===== config.mk =====
export PLATFORM = ihp-sg13g2
export DESIGN_NAME = sdram_port_arbiter
export DESIGN_NICKNAME = d
export VERILOG_FILES = /design/src/rtl/sdram_port_arbiter.sv
export SDC_FILE = /design/constraint.sdc
export NUM_CORES = 1
export LEC_CHECK = 0
export ABC_AREA = 1
export BUFFER_PORTS_ARGS = -buffer_cell sg13g2_buf_2
export CELL_PAD_IN_SITES_DETAIL_PLACEMENT = 1
export CELL_PAD_IN_SITES_GLOBAL_PLACEMENT = 2
export CORE_MARGIN = 24
export CORE_UTILIZATION = 31
export DETAILED_ROUTE_END_ITERATION = 8
export GPL_TIMING_DRIVEN = 0
export PLACE_DENSITY_LB_ADDON = 0.12
export SYNTH_ARGS = -nofsm -noshare
export SYNTH_HDL_FRONTEND = slang
export SYNTH_SLANG_ARGS = --single-unit

===== constraint.sdc =====
create_clock -name clk_sys -period 1.3 [get_ports clk_sys]
set_input_delay 0 -clock clk_sys [delete_from_list [all_inputs] [get_ports clk_sys]]
set_output_delay 0 -clock clk_sys [all_outputs]
set_load 0.005 [all_outputs]

===== src/rtl/sdram_port_arbiter.sv =====
// sdram_port_arbiter
//   Shares one single-port SDRAM controller between the cartridge PRG and CHR
//   buses. One access is in flight at a time. Grants are round robin. Each port
//   keeps a one-entry read-hit register (tag/valid/rdata), so a repeated read of
//   the same address completes without touching SDRAM. The cartridge reset
//   output is held until the controller first reports ready.
//
// Ports
//   clk_sys, rst            : system clock, synchronous active-high reset
//   rst_out                 : cartridge reset, released on first mem_ready
//   prg_* / chr_*           : requester ports (level req, one-cycle ack)
//                             req, addr, wren, wdata in; rdata, ack out
//   mem_address, mem_req,
//   mem_wren, to_mem        : controller command side (mem_req is the strobe)
//   from_mem, mem_ready     : controller read data and idle/done flag

// Per-port read-hit register. Holds the last read data of its port and the
// address it came from; a write to that address from either port drops it.
module sdram_port_slot #(
    parameter int ADDR_W = 21
) (
    input  logic              clk_sys,
    input  logic              rst,
    input  logic              req,
    input  logic [ADDR_W-1:0] addr,
    input  logic              wren,
    input  logic              ack,
    input  logic              fill,
    input  logic              inval,
    input  logic [ADDR_W-1:0] mem_addr,
    input  logic [7:0]        fill_data,
    output logic              elig,
    output logic              hit,
    output logic [7:0]        rdata
);
    logic              valid;
    logic [ADDR_W-1:0] tag;

    // A request still high during its own ack cycle is stale, not a new one.
    assign elig = req & ~ack;
    assign hit  = elig & ~wren & valid & (addr == tag);

    always_ff @(posedge clk_sys) begin
        if (rst) begin
            valid <= 1'b0;
            tag   <= '0;
            rdata <= '0;
        end else if (fill) begin
            valid <= 1'b1;
            tag   <= mem_addr;
            rdata <= fill_data;
        end else if (inval && (tag == mem_addr)) begin
            valid <= 1'b0;
        end
    end
endmodule

module sdram_port_arbiter #(
    parameter int ADDR_W = 21
) (
    input  logic              clk_sys,
    input  logic              rst,
    output logic              rst_out,
    input  logic              prg_req,
    input  logic [ADDR_W-1:0] prg_addr,
    input  logic              prg_wren,
    input  logic [7:0]        prg_wdata,
    output logic [7:0]        prg_rdata,
    output logic              prg_ack,
    input  logic              chr_req,
    input  logic [ADDR_W-1:0] chr_addr,
    input  logic              chr_wren,
    input  logic [7:0]        chr_wdata,
    output logic [7:0]        chr_rdata,
    output logic              chr_ack,
    output logic [ADDR_W-1:0] mem_address,
    output logic              mem_req,
    output logic              mem_wren,
    output logic [7:0]        to_mem,
    input  logic [7:0]        from_mem,
    input  logic              mem_ready
);
    typedef enum logic [2:0] {INIT, IDLE, REQ, SETTLE, WAIT, DONE} state_t;

    // Port index 0 = PRG, 1 = CHR.
    localparam int NUM_PORTS = 2;

    state_t state, state_nxt;

    logic [NUM_PORTS-1:0]             req_v, wren_v, elig, hit;
    logic [NUM_PORTS-1:0]             ack, ack_nxt;
    logic [NUM_PORTS-1:0][ADDR_W-1:0] addr_v;
    logic [NUM_PORTS-1:0][7:0]        wdata_v, rdata_v;

    logic last;       // port served by the previous SDRAM access
    logic gnt;        // port owning the access in flight
    logic gnt_nxt;
    logic take;       // latch a new command this cycle
    logic wait_done;  // controller finished the access in flight

    assign req_v   = {chr_req, prg_req};
    assign wren_v  = {chr_wren, prg_wren};
    assign addr_v  = {chr_addr, prg_addr};
    assign wdata_v = {chr_wdata, prg_wdata};

    assign prg_ack   = ack[0];
    assign chr_ack   = ack[1];
    assign prg_rdata = rdata_v[0];
    assign chr_rdata = rdata_v[1];

    assign wait_done = (state == WAIT) && mem_ready;

    for (genvar i = 0; i < NUM_PORTS; i++) begin : g_port
        sdram_port_slot #(.ADDR_W(ADDR_W)) u_slot (
            .clk_sys   (clk_sys),
            .rst       (rst),
            .req       (req_v[i]),
            .addr      (addr_v[i]),
            .wren      (wren_v[i]),
            .ack       (ack[i]),
            .fill      (wait_done && !mem_wren && (gnt == 1'(i))),
            .inval     (wait_done && mem_wren),
            .mem_addr  (mem_address),
            .fill_data (from_mem),
            .elig      (elig[i]),
            .hit       (hit[i]),
            .rdata     (rdata_v[i])
        );
    end

    always_ff @(posedge clk_sys) begin
        if (rst) state <= INIT;
        else     state <= state_nxt;
    end

    always_comb begin
        state_nxt = state;
        ack_nxt   = '0;
        gnt_nxt   = gnt;
        take      = 1'b0;
        case (state)
            INIT:   if (mem_ready) state_nxt = IDLE;
            IDLE: begin
                if (|hit) begin
                    // Hits never touch SDRAM; both ports may complete together.
                    ack_nxt = hit;
                end else if (mem_ready && (|elig)) begin
                    // Prefer the port that did not go last; fall back to the other.
                    gnt_nxt   = elig[~last] ? ~last : last;
                    take      = 1'b1;
                    state_nxt = REQ;
                end
            end
            REQ:    state_nxt = SETTLE;
            // Controller drops mem_ready a cycle late; a stale ready here is ignored.
            SETTLE: state_nxt = WAIT;
            WAIT: begin
                if (mem_ready) begin
                    ack_nxt[gnt] = 1'b1;
                    state_nxt    = DONE;
                end
            end
            DONE:   state_nxt = IDLE;
            default: state_nxt = INIT;
        endcase
    end

    always_ff @(posedge clk_sys) begin
        if (rst) begin
            rst_out     <= 1'b1;
            ack         <= '0;
            mem_req     <= 1'b0;
            mem_wren    <= 1'b0;
            mem_address <= '0;
            to_mem      <= '0;
            gnt         <= 1'b0;
            last        <= 1'b1;
        end else begin
            ack     <= ack_nxt;
            mem_req <= take;
            if (state == INIT && mem_ready) rst_out <= 1'b0;
            // Command fields hold between accesses; only mem_req qualifies them.
            if (take) begin
                gnt         <= gnt_nxt;
                mem_address <= addr_v[gnt_nxt];
                mem_wren    <= wren_v[gnt_nxt];
                to_mem      <= wdata_v[gnt_nxt];
            end
            if (state == DONE) last <= gnt;
        end
    end
endmodule


After elaboration in Yosys (flattened, before gate mapping):

Cells that the tools add are included.
W data, S select, Z words.

* bits in registers: 99
* word-level logic and storage cells: 92
* input port bits: 73

* magnitude comparators: 4
* reduce and logical (&&, ||, !) cells: 17
* bitwise gates (word level): 14
* mux-type cells: 29
* eq/ne operators: 13

Operators by type and width (count)
* $eq A21 B21 Y1: 4
* $mux W21: 2
* $pmux W3 S6: 1
* $mux W1: 16
* $mux W8: 2
* $mux W3: 4
* $logic_and A1 B1 Y1: 10
* $and A1 B1 Y1: 8
* $ne A2 B2 Y1 const B: 4
* $eq A3 B2 Y1 const B: 2
* $eq A3 B3 Y1 const B: 2
* $lt A1 B2 Y1 const B: 3
* $not A1 Y1: 6
* $mux W2: 2
* $pmux W2 S2: 1
* $reduce_and A4 Y1: 1
* $reduce_bool A2 Y1: 2
* $reduce_or A2 Y1: 2
* $eq A3 B1 Y1 const B: 1
* $logic_not A3 Y1: 1
* $demux W1 S1: 1
* $ge A1 B1 Y1 const B: 1
* $logic_not A1 Y1: 1

Longest topological paths before layout:

* word-level depth: 10
* mapped depth: 17
* gate-level depth less buffers: 15

Cells and area by module:

A second synthesis with hierarchy kept.

* cell total of the unflattened synthesis: 741
* area total of the unflattened synthesis: 10933.3 µm²

By module, submodules not included
* sdram_port_slot: area an instance 3262.1 µm², seq. area each 1469.7 µm², cells an instance 228, instances 2
* sdram_port_arbiter: area an instance 4409.0 µm², seq. area each 1910.6 µm², cells an instance 285, instances 1

Least setup slack after synthesis:

No wires, ideal clock.

* kind: flip-flop to flip-flop
* from: reg ack[0]
* to: reg mem_wren
* setup time: 0.123 ns
* stages on the path, launching flop included: 15
* data arrival time: 1.119 ns
* path slack: 0.059 ns
* clock period less this slack: 1.241 ns
* cells stage by stage: dfrbpq_1 > nand2b_1 > inv_1 > nand3_1 > nor2_1 > nand2_1 > nor2_2 > nand2_2 > and2_1 > nand2_1 > buf_8 > nand2_2 > nand2_2 > nand2_2 > a21oi_2

* cells in the longest elaborated chain, start to end: 10

Ends and longest elaborated chain
* from (decl): line 91 `logic [NUM_PORTS-1:0] ack, ack_nxt;`
* from (signal assigned): line 179 `ack <= ack_nxt;`
* $not A1 Y1 (*): line 40 `assign elig = req & ~ack;`
* $and A1 B1 Y1 (*): line 40
* $mux W1 (not written as such) or $and A1 B1 Y1 (tied branches) (2 in series): line 149, 41
* $mux W1 or $and A1 B1 Y1 (tied branches): line 149, 41
* $mux W1 or $reduce_or A2 Y1 (tied branches): line 147, 144
* $mux W1: line 144 `if (|hit) begin`
* $mux W1: line 141 `case (state)`
* $mux W1 (not written as such) (2 in series): line 186 `mem_wren <= wren_v[gnt_nxt];`
* to (signal assigned): line 186
* to (decl): line 78 `output logic mem_wren,`

Mark *: on every way between the ends. The rest lies on a longest branch, timed or not. The select of a mux whose other input is x is not followed.
A chain may end at the register's enable or synchronous reset.

Final worst setup path:

* from: reg g_port[1].u_slot.tag[18]
* to: reg g_port[1].u_slot.valid

* cells in the longest elaborated chain, start to end: 3

Ends and longest elaborated chain
* from (decl): line 37 `logic [ADDR_W-1:0] tag;`
* from (signal assigned): line 50 `tag <= mem_addr;`
* $eq A21 B21 Y1: line 52 `end else if (inval && (tag == mem_addr)) begin`
* $logic_and A1 B1 Y1: line 52
* $reduce_bool A2 Y1 (no source line)
* to (signal assigned): line 45 `valid <= 1'b0;`
* to (signal assigned): line 49 `valid <= 1'b1;`
* to (signal assigned): line 53 `valid <= 1'b0;`
* to (decl): line 36 `logic valid;`

Every way passes these cells.

==> impl_metrics.tcl <==
set metrics [dict create \
    status "finished with violations" \
    violations "fanout limit, setup timing" \
    max-slew-margin-rel 0.8850 \
    cp-start-kind "flop" \
    final_layout_size_suffix_gt1_frac 0.2968 \
    numClockSinks 99 \
    hold_slack_ns 0.01397 \
    synth_warnings 1 \
    synth_top_area_share 0.4637 \
    rows 47 \
    p_per_area_nw_per_um2 494.0 \
    area_growth_pct 59.36 \
    endpoint_kind "flop" \
    cts-root-buf "buf_8" \
    die_h_um 231.7 \
    final_cell_mix "buf_2, inv_1, o21ai_1, tiehi, dfrbpq_1" \
    reg2reg_depth 16 \
    io_buffers 121 \
    rsz0062_at_grt "yes" \
    drv_fanout 1 \
    cp.buffers_inverters 10 \
    grt_antenna_before_repair 0 \
    crit_path_max_fanout 4 \
    worst-slew-pin-transition_ns 0.2884 \
    drc_errors 0 \
    die_area_um2 53680 \
    worst_ep_required_time_ns 1.47 \
    fin_nets 1201 \
    postLayoutSetupSlackWorst_ns -0.3415 \
    cts_buffers 17 \
    taps 0 \
    start_util 0.3211 \
    vias_per_cell 5.336 \
    clock_path_buffers 2 \
    path_class "reg2reg" \
    fmax_mhz 609.2 \
    postRouteAntennaNets 0 \
    leakage_nw 1023 \
    fin_cells 1139 \
    insertion_delay_ns 0.30 \
    hpwl_mm 28.06 \
    ys.flop_type "dfrbpq_1" \
    grt_pass1_vias 6415 \
    layout_commonest_cell "buf_2" \
    max_stage_delay_ns 0.20 \
    drt_iter0_markers 357 \
    n_antenna_cell 0 \
    grt_max_degree 17 \
    dr.pass1.iters 4 \
    timing.rr.start "g_port[1].u_slot.tag[18]" \
    syn_avg_cell_area_um2 14.33 \
    core_um2 32580 \
    fp.dieW_um 231.7 \
    wire_per_inst_um 31.81 \
    r2r_setup_slack_ns -0.34 \
    ys_ff_latch 99 \
    critPathArrivalTime_ns 1.82 \
    clk_pin_slew_ns 0.03 \
    ioPinCount 123 \
    synth_top_cell_by_area "dfrbpq_1" \
    dp_cells 985 \
    syn_area_um2 10460 \
    clock_skew_ns 0.004334 \
    dp_slack_ns -0.6217 \
    timing.rr.end "g_port[1].u_slot.valid" \
    htreeDepth 4 \
    cap_violations 0 \
    crit_family "buffers and inverters" \
    crit_path_cell_trace "inv_4 > buf_1 > buf_1 > buf_1 > buf_1 > buf_1 > buf_1 > buf_1 > buf_1 > buf_2 > nand2_2 > o21ai_1 > nor4_2 > nand4_1 > o21ai_1 > a21oi_1" \
    synthCells 730 \
    hold_start "prg_addr[16]" \
    yosys-top-cells-area "dfrbpq_1, o21ai_1, a21oi_1" \
    grt_remaining_overflow 0 \
    crit_slowest_cell "dfrbpq_2" \
    hold_viol_final 0 \
    min_period_ns 1.642 \
    worstHoldPathCells 5 \
    setup_viol 63 \
    ir_worst_vdd_mv 11.96 \
    num_vias 6078 \
    fin_crit_sh 1.263 \
    grt_pass1_wl_mm 50.74 \
    wirelength_mm 36.24 \
    grt.total_usage 0.08680 \
    hold_path_class "in2reg" \
    yosysUniqueCellTypes 29 \
    cpMostUsedCell "buf_1" \
    hold_path_end "mem_address[16]" \
    place_congestion 0.5069 \
    tritoncts "done" \
    final_max_slew_viol_count 0 \
    yosysSeqAreaShare 0.4637 \
]
-- tightest hold or removal path, cell delays in order --
cell and delay, ns:
buf_2 0.07, inv_1 0.03, nand3_1 0.08, nand2_1 0.05, a21oi_1 0.05
-- sequential cells by signal, indices dropped and copies added, names as in the netlist --
signal	cells
g_port.u_slot.tag	42
mem_address	21
g_port.u_slot.rdata	16
to_mem	8
state	3
ack	2
g_port.u_slot.valid	2
gnt	1
last	1
mem_req	1
mem_wren	1
rst_out	1
-- cells in the mapped netlist, types with 2 or more instances --
| master | number |
|---|---|
| o21ai_1 | 99 |
| a21oi_1 | 89 |
| buf_4 | 3 |
| nand2b_1 | 30 |
| nand2_2 | 21 |
| a221oi_1 | 4 |
| a22oi_1 | 12 |
| dfrbpq_1 | 99 |
| inv_4 | 2 |
| inv_1 | 105 |
| nor2_2 | 3 |
| nor3_1 | 8 |
| nand3_1 | 32 |
| nor2b_1 | 3 |
| xnor2_1 | 34 |
| a21o_1 | 2 |
| a21oi_2 | 9 |
| buf_1 | 34 |
| nand2_1 | 60 |
| nor4_1 | 3 |
| inv_2 | 5 |
| nor2b_2 | 2 |
| nor2_1 | 28 |
| xor2_1 | 20 |
| nand4_1 | 8 |
| buf_2 | 12 |
-- timing repair --
action,4_1_cts,5_1_grt
pin swaps,32,55
resized for setup,130,134
endpoints found under the setup margin,90,93
hold endpoints to repair,50,0
setup buffers,40,51
hold buffers,51,0
-- routing by layer --
metal / vias up / GRT usage / wire length, um / share of wire
Metal5: - / 0 / 0 / 0
Metal4: 0 / 0.0007236 / 765 / 0.021
Metal3: 82 / 0.1345 / 15130 / 0.42
Metal2: 2828 / 0.2212 / 20340 / 0.56
Metal1: 3168 / - / - / -
-- power breakdown --
part           switching, mW  total, mW  internal, mW
Clock                   1.02       2.89          1.87
Sequential            0.0640       4.31          4.24
Combinational          0.527       1.04         0.509
Total                   1.61       8.23          6.63
-- layout make-up --
cell class              count  area, um2
fillers                  2244      15910
flip-flops and latches     99       4877
multi-input cells         468       4828
repair buffers            283       3886
plain buffers              48      898.1
clock buffers              17      749.3
tie cells                  99      718.5
inverters                 112      640.5
clock inverters            13      70.76
-- cells by family after synthesis --
logic type             synth area share
AO/OA/AOI/OAI                    0.1960
flip-flops                       0.4637
other                         0.0006939
AND/OR/NAND/NOR                  0.1641
buffers and inverters            0.1006
XOR/XNOR                        0.07494
-- worst max path at each step --
stage                             start                endpoint  slack, ns  depth (start not counted)
6_report       g_port[1].u_slot.tag[18]  g_port[1].u_slot.valid      -0.34                         16
5_1_grt        g_port[1].u_slot.tag[18]  g_port[1].u_slot.valid      -0.44                         16
4_1_cts                          ack[0]         mem_address[17]      -0.34                         15
3_5_place_dp                     ack[0]          mem_address[2]      -0.62                         15
3_3_place_gp                     ack[0]          mem_address[2]      -0.41                         14
2_1_floorplan                    ack[0]                mem_wren       0.06                         14
-- per-stage QoR --
step / setup TNS [ns] / power [mW] / utilization / instance area, um2
6_report: -11.62 / 8.234 / 0.5117 / 16670
4_1_cts: -11.19 / 8.206 / 0.4701 / 15320
2_1_floorplan: 0 / 4.721 / - / 11170
5_1_grt: -19.24 / 8.513 / 0.5117 / 16670
3_3_place_gp: -18.48 / 5.060 / 0.3766 / 12270
3_5_place_dp: -31.61 / 5.089 / 0.3847 / 12530
No activity file was read; power rests on OpenSTA's default activity.
